$ cat config.mk
export PLATFORM = ihp-sg13g2
export DESIGN_NAME = glay_kernel_control
export DESIGN_NICKNAME = d
export VERILOG_FILES = /design/src/rtl/glay_kernel_control_pkg.sv /design/src/rtl/glay_control_counter.sv /design/src/rtl/glay_kernel_control.sv
export SDC_FILE = /design/constraint.sdc
export NUM_CORES = 1
export LEC_CHECK = 0
export BUFFER_PORTS_ARGS = -buffer_cell sg13g2_buf_1
export CAP_MARGIN = 20
export CORE_AREA = 17 17 380 383
export DETAILED_ROUTE_END_ITERATION = 8
export DIE_AREA = 0 0 397 400
export GPL_TIMING_DRIVEN = 0
export PLACE_DENSITY_LB_ADDON = 0.15
export SLEW_MARGIN = 0
export SYNTH_ARGS = -nofsm -noshare
export SYNTH_HDL_FRONTEND = slang
export SYNTH_SLANG_ARGS = --single-unit
$ cat constraint.sdc
create_clock -name ap_clk -period 1.38 [get_ports ap_clk]
set_input_delay 0.276 -clock ap_clk [delete_from_list [all_inputs] [get_ports ap_clk]]
set_output_delay 0.276 -clock ap_clk [all_outputs]
set_load 0.1 [all_outputs]
$ cat src/rtl/glay_kernel_control_pkg.sv
// Shared types for the GLay ap_ctrl_chain front-end: FSM states, perf record and descriptor layout.
// The perf record is only used when the top is built with GLAY_CONTROL_PERF_EN.
package glay_control_pkg;
  typedef enum logic {S_IDLE = 1'b0, S_DESC = 1'b1} control_state_t;

  localparam int GLAY_CONTROL_MAX_OUTSTANDING = 2;

  typedef struct packed {
    logic [63:0] busy_cycles;
    logic [31:0] launches;
    logic [31:0] stall_cycles;
  } glay_control_perf_t;
endpackage


$ cat src/rtl/glay_control_counter.sv
// Up/down counter that saturates at zero and all-ones; simultaneous inc and dec leave it unchanged.
// o_full flags count >= MAX; o_zero flags count == 0. Both derive from the registered count.
module glay_control_counter #(
  parameter int W   = 4,
  parameter int MAX = 2
) (
  input  logic         i_clk,
  input  logic         i_rst_n,
  input  logic         i_inc,
  input  logic         i_dec,
  output logic [W-1:0] o_count,
  output logic         o_zero,
  output logic         o_full
);
  logic [W-1:0] r_count;

  always_ff @(posedge i_clk or negedge i_rst_n) begin
    if (!i_rst_n) begin
      r_count <= '0;
    end else if (i_inc && !i_dec && !(&r_count)) begin
      r_count <= r_count + 1'b1;
    end else if (i_dec && !i_inc && (r_count != '0)) begin
      r_count <= r_count - 1'b1;
    end
  end

  assign o_count = r_count;
  assign o_zero  = (r_count == '0);
  assign o_full  = (r_count >= W'(MAX));
endmodule

$ cat src/rtl/glay_kernel_control.sv
// ap_ctrl_chain front-end for glay_kernel_cu: captures args into a valid/ready descriptor,
// tracks in-flight launches and holds ap_done until ap_continue. GLAY_CONTROL_PERF_EN adds perf counters.
module glay_kernel_control
  import glay_control_pkg::*;
#(
  parameter int NUM_ARGS        = 9,
  parameter int ARG_W           = 64,
  parameter int MAX_OUTSTANDING = GLAY_CONTROL_MAX_OUTSTANDING,
  parameter int CNT_W           = 4
) (
  input  logic                      ap_clk,
  input  logic                      ap_rst_n,
  input  logic                      ap_start,
  input  logic                      ap_continue,
  output logic                      ap_idle,
  output logic                      ap_ready,
  output logic                      ap_done,
  input  logic [NUM_ARGS*ARG_W-1:0] args_in,
  output logic                      desc_valid,
  input  logic                      desc_ready,
  output logic [NUM_ARGS*ARG_W-1:0] desc_payload,
  input  logic                      cu_done,
  output logic [CNT_W-1:0]          launch_count
`ifdef GLAY_CONTROL_PERF_EN
  ,
  output logic [63:0]               perf_busy_cycles,
  output logic [31:0]               perf_launches,
  output logic [31:0]               perf_stall_cycles
`endif
);
  control_state_t            r_state, w_state_nxt;
  logic [NUM_ARGS*ARG_W-1:0] r_payload;
  logic                      r_ap_ready, r_ap_done, r_ap_idle;
  logic                      w_accept, w_launch, w_cont, w_done_inc;
  logic [CNT_W-1:0]          w_in_flight, w_done_pend;
  logic                      w_if_zero, w_if_full, w_dp_zero, w_dp_full;

  always_comb begin
    w_state_nxt = r_state;
    w_accept    = 1'b0;
    w_launch    = 1'b0;
    case (r_state)
      S_IDLE: if (ap_start && !w_if_full) begin
        w_accept    = 1'b1;
        w_state_nxt = S_DESC;
      end
      S_DESC: if (desc_ready) begin
        w_launch    = 1'b1;
        w_state_nxt = S_IDLE;
      end
      default: w_state_nxt = S_IDLE;
    endcase
  end

  // A completion beyond the number of launches in flight is a CU protocol error and is dropped.
  assign w_cont     = ap_continue && !w_dp_zero;
  assign w_done_inc = cu_done && (w_done_pend != w_in_flight) && !w_dp_full;

  glay_control_counter #(.W(CNT_W), .MAX(MAX_OUTSTANDING)) u_in_flight (
    .i_clk   (ap_clk),
    .i_rst_n (ap_rst_n),
    .i_inc   (w_launch),
    .i_dec   (w_cont),
    .o_count (w_in_flight),
    .o_zero  (w_if_zero),
    .o_full  (w_if_full)
  );

  glay_control_counter #(.W(CNT_W), .MAX(MAX_OUTSTANDING)) u_done_pend (
    .i_clk   (ap_clk),
    .i_rst_n (ap_rst_n),
    .i_inc   (w_done_inc),
    .i_dec   (w_cont),
    .o_count (w_done_pend),
    .o_zero  (w_dp_zero),
    .o_full  (w_dp_full)
  );

  always_ff @(posedge ap_clk or negedge ap_rst_n) begin
    if (!ap_rst_n) begin
      r_state    <= S_IDLE;
      r_payload  <= '0;
      r_ap_ready <= 1'b0;
      r_ap_done  <= 1'b0;
      r_ap_idle  <= 1'b1;
    end else begin
      r_state    <= w_state_nxt;
      if (w_accept) r_payload <= args_in;
      r_ap_ready <= w_launch;
      r_ap_done  <= !w_dp_zero;
      r_ap_idle  <= (r_state == S_IDLE) && w_if_zero && w_dp_zero;
    end
  end

  assign desc_valid   = (r_state == S_DESC);
  assign desc_payload = r_payload;
  assign ap_ready     = r_ap_ready;
  assign ap_done      = r_ap_done;
  assign ap_idle      = r_ap_idle;
  assign launch_count = w_in_flight;

`ifdef GLAY_CONTROL_PERF_EN
  glay_control_perf_t r_perf;

  always_ff @(posedge ap_clk or negedge ap_rst_n) begin
    if (!ap_rst_n) begin
      r_perf <= '0;
    end else begin
      if (!r_ap_idle && !(&r_perf.busy_cycles))
        r_perf.busy_cycles <= r_perf.busy_cycles + 64'd1;
      if (w_launch && !(&r_perf.launches))
        r_perf.launches <= r_perf.launches + 32'd1;
      if ((r_state == S_DESC) && !desc_ready && !(&r_perf.stall_cycles))
        r_perf.stall_cycles <= r_perf.stall_cycles + 32'd1;
    end
  end

  assign perf_busy_cycles  = r_perf.busy_cycles;
  assign perf_launches     = r_perf.launches;
  assign perf_stall_cycles = r_perf.stall_cycles;
`endif
endmodule

Word-level counts from Yosys, hierarchy flattened
Index checks and enable logic that the tools add are counted.
{ "word_totals": {"register_bits": 588, "input_bits": 582, "output_inout_bits": 584, "elab_cells": 55} }
{ "op_classes": {"add_sub_neg": 4, "order_cmp": 2, "n_eq_ne": 1, "muxes": 10, "bitwise_logic": 1, "reduce_logical": 30} }
{ "ops": {"columns": ["operator", "n"], "rows": [
  ["4-bit two-way mux", 4],
  ["1-bit logical AND", 14],
  ["4-bit by 1-bit adder with 4-bit output, second input constant", 2],
  ["4-bit by 2-bit >= comparator with 1-bit output, second input constant", 2],
  ["1-bit zero test", 8],
  ["4-bit zero test", 2],
  ["4-bit AND reduction", 2],
  ["4-bit nonzero test", 2],
  ["4-bit by 1-bit subtractor with 4-bit output, second input constant", 2],
  ["1-bit two-way mux", 5],
  ["4-bit != test", 1],
  ["2-bit nonzero test", 2],
  ["1-bit one-hot mux with 2 select lines", 1],
  ["1-bit inverter", 1]
]} }

Longest topological paths before layout
Gate-level depths: netlist (run 1).
{ "depth": {"depth_word": 8, "depth_mapped": 7, "mapped_depth_nobuf": 5} }

By module
Synthesis (run 1) repeated with hierarchy kept, for this count alone.
{ "hier_totals": {"hier_cells": 1322, "hier_area_um2": 42983.1} }
{ "modules_own_cells": {"columns": ["module", "n_inst", "cells_per_inst", "area_each_um2", "seq_area_each_um2"], "rows": [
  ["glay_kernel_control", 1, 1236, 41803.8, 28413.5],
  ["glay_control_counter", 2, 43, 589.7, 196.0]
]} }

Least setup slack after synthesis (run 1)
Ideal clock, no wire load.
{ "synth_timing": {"kind": "reg2reg", "startpoint": "register u_in_flight.r_count[2], in the netlist u_in_flight.o_count[2]", "endpoint": "register r_payload[0], in the netlist desc_payload[0]", "setup_ns": 0.126, "t_arrival_ns": 1.245, "required_time_ns": 1.254, "path_slack_ns": 0.009, "stages_incl_launch_ff": 8, "path_buffers": 4, "synth_period_minus_slack_ns": 1.371, "cell_sequence": "dfrbpq_1 > buf_8 > nor4_2 > nand2_1 > buf_4 > buf_8 > buf_8 > mux2_1"} }
{ "synth_via": {"elab_chain_cells": 5} }
{ "synth_lines": {"columns": ["element", "line_no", "source"], "rows": [
  ["from (decl)", "glay_control_counter.sv:15", "logic [W-1:0] r_count;"],
  ["from (signal assigned)", "glay_control_counter.sv:21", "r_count <= r_count + 1'b1;"],
  ["from (signal assigned)", "glay_control_counter.sv:23", "r_count <= r_count - 1'b1;"],
  ["4-bit by 2-bit >= comparator with 1-bit output", "glay_control_counter.sv:29", "assign o_full = (r_count >= W'(MAX));"],
  ["1-bit zero test", "glay_kernel_control.sv:43", "S_IDLE: if (ap_start && !w_if_full) begin"],
  ["1-bit logical AND", "glay_kernel_control.sv:43", null],
  ["1-bit two-way mux", "glay_kernel_control.sv:43", null],
  ["1-bit two-way mux", "glay_kernel_control.sv:42", "case (r_state)"],
  ["to (signal assigned)", "glay_kernel_control.sv:88", "if (w_accept) r_payload <= args_in;"],
  ["to (decl)", "glay_kernel_control.sv:32", "logic [NUM_ARGS*ARG_W-1:0] r_payload;"]
]} }
No other way between the ends.
A chain may end at the register's enable or synchronous reset.

Final worst setup path (run 1)
{ "layout_timing": {"startpoint": "register u_in_flight.r_count[3], in the netlist u_in_flight.o_count[3]", "endpoint": "register r_payload[207], in the netlist desc_payload[207]"} }
The elaborated chain is that of the path after synthesis.

==> reports/qor.txt, run 1 <==
drt first-iter violations -> 891
CTS Buf Count -> 91
CP max FO -> 8
CP Data Required Time -> 1600 ps
crit start category -> flip-flop
Residual DRC -> 0
share of layout cells above drive strength 1 -> 9.624%
Ys Warns -> 1
Synth area leaders -> dfrbpq_1 (69%), mux2_1 (25%), buf_8 (3.6%)
Most used DFF post-synth -> dfrbpq_1
post-synth top area share -> 69.45%
Slew HR -> 78.97%
Worst R2R End -> desc_payload[207]
Slew @ Worst Pin -> 527.3 ps
R2R depth -> 10
start of the worst register-to-register path -> u_in_flight.o_count[3]
critical path arrival -> 1590 ps
GR Util All Layers -> 10.46%
TritonCTS sink count -> 588
endpoint type of the worst setup path -> flip-flop
critical path type -> reg -> reg
max-fanout violation count -> 1
clock skew -> 17.24 ps
syn_nets -> 1878
RD Place Congestion -> 0.6596
Vias -> 16910
first-pass GRT wire length -> 176600 um
CTS tree -> built
sequential fraction of the synthesis area -> 69.45%
initial cell density of the core -> 31.54%
max cap viols -> 0
period utilisation layout -> 99.23%
outcome -> complete, but fails checks
router iterations before antenna repair -> 7
DP HPWL -> 112600 um
synthesized cell area -> 41480 um^2
RSZ-0062 raised after global routing -> true
clk buf depth -> 3
Die X-Extent -> 397 um
Die ar. -> 158800 um^2
FF+latch count, synth -> 588
initial antenna violation count -> 6
Netlist cell types -> 28
vias in the first global route -> 17960
Min Hold Slack -> 125.0 ps
Core ar. -> 131500 um^2
Hold Fails Final Rpt -> 0
Routed wire per std cell -> 46.29 um
clk slew on worst S/H paths -> 20 ps
failing checks -> fanout limit
Synth-to-Final Area Change -> 44.41%
syn avg cell area -> 32.00 um^2
critical path endpoint -> desc_payload[207]
Finished Core Util -> 45.55%
synth cell count leaders -> dfrbpq_1 (588), mux2_1 (576), buf_8 (63)
Synth area leader -> dfrbpq_1
H-tree levels -> 4
setup_tns -> 0 ps
Setup-failing EPs final -> 0
min cycle time layout -> 1369 ps
IO buf count -> 1164
antenna-violating nets left -> 0
Root Buffer -> buf_16
gr ovfl total -> 0
Synth Instances -> 1296
Routed WL -> 134400 um
min-delay worst type -> in -> reg
PD cells -> 1409 nW/um^2
Max Fclk -> 730.2 MHz
tap cells -> 0
I/O pins -> 1166
crit path from -> u_in_flight.o_count[3]
Leak -> 5022 nW
vias per cell -> 5.826
Die Height -> 400 um
worst vdd ir -> 14.18 mV
worst skew pair latency -> 350 ps
Nets -> 3476
largest net degree at the start of global routing -> 17
number of placement rows -> 96
final slew viol count -> 0
count leader, synth -> dfrbpq_1
Worst R2R Setup Slack -> 10 ps
-- metrics by stage --
stage               setup WS, ps  total power [mW]  cell area, um^2  instances
CTS                       -71.19             84.06            56930       2748
detailed placement         -1255             67.85            51170       2632
global route              -38.92             86.57            59900       2903
global placement          -13240             68.85            49930       2460
finish                     10.57             84.37            59900       2903
floorplan                  8.725             60.79            41480       1296
-- worst min path at each step --
stage | from | end | depth (start not counted)
3_5_place_dp | desc_payload[177] | desc_payload[177] | 1
6_report | args_in[525] | desc_payload[525] | 2
3_3_place_gp | desc_payload[12] | desc_payload[12] | 1
2_1_floorplan | u_done_pend.o_count[3] | u_done_pend.o_count[3] | 2
4_1_cts | args_in[220] | desc_payload[220] | 2
5_1_grt | args_in[152] | desc_payload[152] | 2
-- power by group --
group	internal, mW	switching [mW]	total [mW]
Combinational	7.59	27.7	35.3
Sequential	31.5	2.10	33.6
Clock	10.2	5.27	15.5
Total	49.3	35.1	84.4
-- registers in the layout, summed over array words and instances, names as in the netlist --
signal	count
u_done_pend.o_count	4
desc_payload	576
u_in_flight.o_count	4
desc_valid	1
ap_done	1
ap_ready	1
ap_idle	1
-- worst max-delay path, cell delays in order (launching register included) --
cell      delay, ps
dfrbpq_2        200
nor4_2          210
nand2_2         100
buf_8           100
buf_16           90
buf_16           80
buf_16           80
buf_4            80
buf_8            80
buf_8            90
mux2_1          150
-- layout by cell type (no fill, tap or decap), types with 3 or more instances in the layout --
master / netlist / routed
buf_16: 1 / 134
dfrbpq_2: 0 / 3
nand3_1: 5 / 5
a21o_1: 6 / 6
antennanp: 0 / 4
nor3_1: 6 / 6
buf_8: 63 / 78
inv_1: 6 / 6
buf_4: 1 / 11
a221oi_1: 3 / 3
dlygate4sd3_1: 0 / 143
o21ai_1: 5 / 5
buf_1: 0 / 1262
nand2_1: 6 / 5
a22oi_1: 3 / 3
mux2_1: 576 / 576
buf_2: 6 / 45
dfrbpq_1: 588 / 585
nor2_1: 3 / 3
-- logic make-up after synthesis --
kind of cell / Yosys count / share of synthesized area, %
flip-flops: 588 / 69.45
multiplexers: 576 / 25.20
buffers and inverters: 78 / 3.963
AND/OR/NAND/NOR: 31 / 0.7305
AO/OA/AOI/OAI: 21 / 0.5903
XOR/XNOR: 2 / 0.06999
-- final cells by class --
class                      count  area, um^2
clock buffer                  97        4400
clock inverter                 1       10.89
timing repair buffer        1506       13650
antenna                        4       21.77
inverter                       7       43.55
multi-input combinational    630       11030
fill                        7339       71610
sequential                   588       28810
buffer                        70        1934
-- routing by layer --
metal | GRT usage [%] | wire length (um) | share of wire, % | up-vias
Metal1 | - | - | - | 8338
Metal2 | 24.85 | 70200 | 52 | 8350
Metal4 | 0.3855 | 2174 | 1.6 | 14
Metal3 | 17.23 | 61630 | 46 | 211
Metal5 | 0.1635 | 380 | 0.28 | -
-- what timing repair did --
| item | CTS | global route |
|---|---|---|
| hold buffers | 0 | 143 |
| pin swaps | 2 | 2 |
| setup buffers | 24 | 13 |
| endpoints found under the hold margin | 0 | 143 |
| endpoints found under the setup margin | 638 | 448 |
| gates resized for setup | 198 | 48 |
Power figures use the tool's default switching activity.
==> run 2, diff against run 1 <==
--- a/config.mk
+++ b/config.mk
@@ -8,7 +8,7 @@
 export BUFFER_PORTS_ARGS = -buffer_cell sg13g2_buf_1
 export CAP_MARGIN = 20
-export CORE_AREA = 17 17 380 383
+export CORE_AREA = 17 17 379 382
 export DETAILED_ROUTE_END_ITERATION = 8
-export DIE_AREA = 0 0 397 400
+export DIE_AREA = 0 0 396 399
 export GPL_TIMING_DRIVEN = 0
 export PLACE_DENSITY_LB_ADDON = 0.15
==> constraint.sdc (replaced) <==
create_clock -name ap_clk -period 1.2 [get_ports ap_clk]
set_input_delay 0.06 -clock ap_clk [delete_from_list [all_inputs] [get_ports ap_clk]]
set_output_delay 0.06 -clock ap_clk [all_outputs]
set_load 0.1 [all_outputs]
==> reports/qor.txt, run 2 (synthesis results as in run 1) <==
GR Util All Layers -> 11.49%
Largest stage delay, worst path -> 190 ps
worst skew pair latency -> 360 ps
crit start category -> flip-flop
critical path arrival -> 1610 ps
CP max FO -> 8
number of placement rows -> 96
most frequent cells in the layout -> buf_1 (1282), dfrbpq_1 (584), dlygate4sd3_1 (579)
CP top delay family -> buffers and inverters
largest net degree at the start of global routing -> 17
PD cells -> 1424 nW/um^2
endpoint type of the worst setup path -> flip-flop
RSZ-0062 raised after global routing -> true
Critical-path top delay cell -> dfrbpq_2
Slew HR -> 76.79%
antenna-violating nets left -> 0
TritonCTS sink count -> 588
tap cells -> 0
vias in the first global route -> 20880
min cycle time layout -> 1381 ps
Die X-Extent -> 396 um
Die ar. -> 158000 um^2
DP Area -> 51200 um^2
Placed Cells incl. Taps -> 2635
Vias -> 19320
Place WS -> -1469 ps
Routed wire per std cell -> 43.50 um
Routed WL -> 146900 um
max cap viols -> 0
Residual DRC -> 0
critical path type -> reg -> reg
crit-path most repeated cell -> buf_8
CTS Buf Count -> 91
initial antenna violation count -> 1
Finished Core Util -> 53.83%
Max Fclk -> 724.0 MHz
failing checks -> fanout limit, setup timing
clock skew -> 35.27 ps
drt first-iter violations -> 1126
Nets -> 3955
Leak -> 4615 nW
clk buf depth -> 3
router iterations before antenna repair -> 4
Hold Fails Final Rpt -> 0
share of layout cells above drive strength 1 -> 8.970%
CP Data Required Time -> 1430 ps
RD Place Congestion -> 0.6677
CTS tree -> built
Worst Path Buf+Inv -> 8
outcome -> complete, but fails checks
Synth-to-Final Area Change -> 70.23%
max FFs per register -> 576
worst path cell trace -> nor4_2, nand2_2, buf_8, buf_16, buf_2, buf_8, buf_8, buf_16, buf_8, buf_8, mux2_1
I/O pins -> 1166
fin worst setup slack -> -181.2 ps
max-fanout violation count -> 1
final instance count without filler cells -> 3378
DP HPWL -> 114700 um
Setup-failing EPs final -> 508
first-pass GRT wire length -> 197400 um
worst vdd ir -> 17.51 mV
fin area -> 70610 um^2
Slew @ Worst Pin -> 582.0 ps
min-delay worst type -> in -> reg
Core ar. -> 131200 um^2
Root Buffer -> buf_16
clk slew on worst S/H paths -> 20 ps
H-tree levels -> 4
gr ovfl total -> 0
most common cell after layout, fill and taps aside -> buf_1
vias per cell -> 5.720
ant diodes -> 0
final slew viol count -> 0
Min Hold Slack -> 243.4 ps
initial cell density of the core -> 31.62%
IO buf count -> 1164
period utilisation layout -> 115.1%
Die Height -> 399 um
## run 2: cell types whose count changed in the layout (fill, tap and decap cells not counted), sizes merged
cell / delta
dlygate4sd3: +436
buf: +43
antennanp: -4
## run 2: tightest hold or removal path, delay by kind of cell
| family | cells | cell delay (ps) |
|---|---|---|
| buf+inv | 4 | 320 |
| mux | 1 | 100 |
| simple gates | 1 | 50 |
## run 2: what timing repair did
action	in CTS	in global routing
hold endpoints to repair	580	32
endpoints found under the setup margin	807	581
hold buffers	553	26
setup buffers	29	44
pin swaps	2	1
gates resized for setup	306	125
## run 2: power breakdown
part           internal, mW  switching, mW
Clock                  11.7           6.11
Combinational          11.1           32.8
Sequential             36.2           2.51
Total                  59.1           41.4
## run 2: through the flow
step / setup TNS, ps / power [mW]
2_1_floorplan: -2936 / 69.91
3_3_place_gp: -7597530 / 79.10
3_5_place_dp: -848540 / 78.21
4_1_cts: -43020 / 99.22
5_1_grt: -114720 / 103.0
6_report: -33500 / 100.5
## run 2: final timing paths
path / to / from / cells after the start / slack, ps
setup reg to reg: desc_payload[465] / u_in_flight.o_count[3] / 11 / -180
setup / recovery: desc_payload[465] / u_in_flight.o_count[3] / 11 / -180
max in group asynchronous: desc_payload[522] / ap_rst_n / 5 / 60
min in group asynchronous: desc_payload[509] / ap_rst_n / 2 / 270
hold / removal: desc_payload[532] / ap_start / 6 / 240
hold reg to reg: desc_payload[241] / desc_payload[241] / 1 / 310
## run 2: layout make-up
cell class | instances | area, um^2
clock buffers | 97 | 4400
fillers | 6462 | 60550
inverters | 7 | 43.55
plain buffers | 67 | 2669
clock inverters | 1 | 10.89
flip-flops and latches | 588 | 28810
repair buffers | 1988 | 23640
multi-input cells | 630 | 11030
## run 2: layer usage
metal / routed length [um] / GRT usage [%]
Metal2: 79250 / 28.58
Metal3: 64320 / 18.26
Metal4: 3355 / 0.1758
Metal5: 14 / 0
==> run 3, diff against run 2 <==
==> constraint.sdc (replaced) <==
create_clock -name ap_clk -period 1.2 [get_ports ap_clk]
set_input_delay 0.18 -clock ap_clk [delete_from_list [all_inputs] [get_ports ap_clk]]
set_output_delay 0.18 -clock ap_clk [all_outputs]
set_load 0.1 [all_outputs]
==> reports/qor.txt, run 3 (synthesis results as in run 1) <==
outcome -> complete, but fails checks
failing checks -> fanout limit, setup timing
crit start category -> flip-flop
period utilisation layout -> 118.3%
I/O pins -> 1166
Vias -> 19020
critical path arrival -> 1650 ps
Max Fclk -> 704.2 MHz
Metal3 wire length -> 63920 um
CP Data Required Time -> 1430 ps
router iterations before antenna repair -> 4
Synth-to-Final Area Change -> 66.68%
multi-input logic area -> 11030 um^2
clk slew on worst S/H paths -> 20 ps
clk buf depth -> 3
setup_tns -> -59050 ps
Seq. cell area -> 28810 um^2
most common cell after layout, fill and taps aside -> buf_1
Slew HR -> 77.04%
Min Hold Slack -> 55.08 ps
DP HPWL -> 114700 um
Routed WL -> 145000 um
antenna-violating nets left -> 0
Die ar. -> 158000 um^2
GR Util All Layers -> 11.47%
endpoint type of the worst setup path -> flip-flop
Routed wire per std cell -> 43.27 um
fin worst setup slack -> -220.1 ps
largest net degree at the start of global routing -> 17
worst hold stages -> 2
vias per cell -> 5.674
Hold Fails Final Rpt -> 0
number of placement rows -> 96
CP max FO -> 8
Die Height -> 399 um
Filler cells -> 6577
Power Total -> 99.66 mW
worst skew pair latency -> 360 ps
critical path endpoint -> desc_payload[371]
min-delay worst type -> in -> reg
critical path type -> reg -> reg
crit path from -> u_in_flight.o_count[2]
RD Place Congestion -> 0.6677
TritonCTS sink count -> 588
Residual DRC -> 0
ant diodes -> 0
first-pass GRT wire length -> 197200 um
Metal4 WL -> 3173 um
min cycle time layout -> 1420 ps
Root Buffer -> buf_16
drt first-iter violations -> 1004
initial cell density of the core -> 31.62%
Place WS -> -1469 ps
share of layout cells above drive strength 1 -> 8.294%
start of the worst register-to-register path -> u_in_flight.o_count[2]
max-fanout violation count -> 1
final slew viol count -> 0
routed length on Metal2 -> 77940 um
worst vdd ir -> 22.26 mV
Worst R2R End -> desc_payload[371]
gr ovfl total -> 0
Slew @ Worst Pin -> 575.7 ps
R2R depth -> 11
final instance count without filler cells -> 3352
Nets -> 3929
clock skew -> 34.38 ps
initial antenna violation count -> 1
IO buf count -> 1164
Setup-failing EPs final -> 578
Die X-Extent -> 396 um
Core ar. -> 131200 um^2
Placed Cells incl. Taps -> 2635
tap cells -> 0
CTS tree -> built
Leak -> 4665 nW
RSZ-0062 raised after global routing -> true
Worst R2R Setup Slack -> -220 ps
PD cells -> 1441 nW/um^2
max FFs per register -> 576
vias in the first global route -> 20860
max cap viols -> 0
H-tree levels -> 4
CTS Buf Count -> 91
most frequent cells in the layout -> buf_1 (1290), dfrbpq_1 (584), mux2_1 (576)
[run 3: report_power, final]
part	total (mW)	switching, mW	internal (mW)
clock network	17.8	6.10	11.7
logic	43.1	32.6	10.5
registers	38.7	2.48	36.2
[run 3: worst max-delay path: stages, from the launching register on]
cell      delay, ps
dfrbpq_2        180
buf_8            70
nor4_2          170
nand2_2          90
buf_8            90
buf_16           90
buf_1           100
buf_16           90
buf_16          100
buf_16           80
buf_16           70
mux2_1          140
[run 3: stage by stage]
| step | area [um^2] | utilization, % |
|---|---|---|
| floorplan | 41480 | - |
| global placement | 49930 | 38.07 |
| detailed placement | 51200 | 39.04 |
| CTS | 67590 | 51.54 |
| global route | 69140 | 52.71 |
| finish | 69140 | 52.71 |
[run 3: metal layers]
metal	global-route usage [%]	vias to the layer above	share of wire (%)
Metal5	0	-	0.0097
Metal4	0.2636	2	2.2
Metal3	18.26	401	44
Metal2	28.44	9364	54
Metal1	-	9251	-
[run 3: final cells by class]
| type | instances | share of cell area, % |
|---|---|---|
| Sequential cell | 588 | 41.68 |
| Timing Repair Buffer | 1965 | 32.74 |
| Multi-Input combinational cell | 630 | 15.96 |
| Clock buffer | 97 | 6.364 |
| Buffer | 64 | 3.189 |
| Inverter | 7 | 0.06299 |
| Clock inverter | 1 | 0.01575 |
[run 3: how the worst min path moves through the flow]
stage	slack [ps]	start	end
finish	60	args_in[63]	desc_payload[63]
floorplan	250	desc_ready	desc_valid
CTS	-10	args_in[340]	desc_payload[340]
global route	0.6	args_in[302]	desc_payload[302]
detailed placement	310	desc_payload[96]	desc_payload[96]
global placement	310	desc_payload[30]	desc_payload[30]
[run 3: timing repair]
| action | 4_1_cts | 5_1_grt |
|---|---|---|
| hold buffers | 551 | 19 |
| endpoints found under the hold margin | 570 | 19 |
| setup endpoints to repair | 951 | 976 |
| pin swaps | 2 | 2 |
| resized for setup | 271 | 89 |
| setup buffers | 21 | 38 |
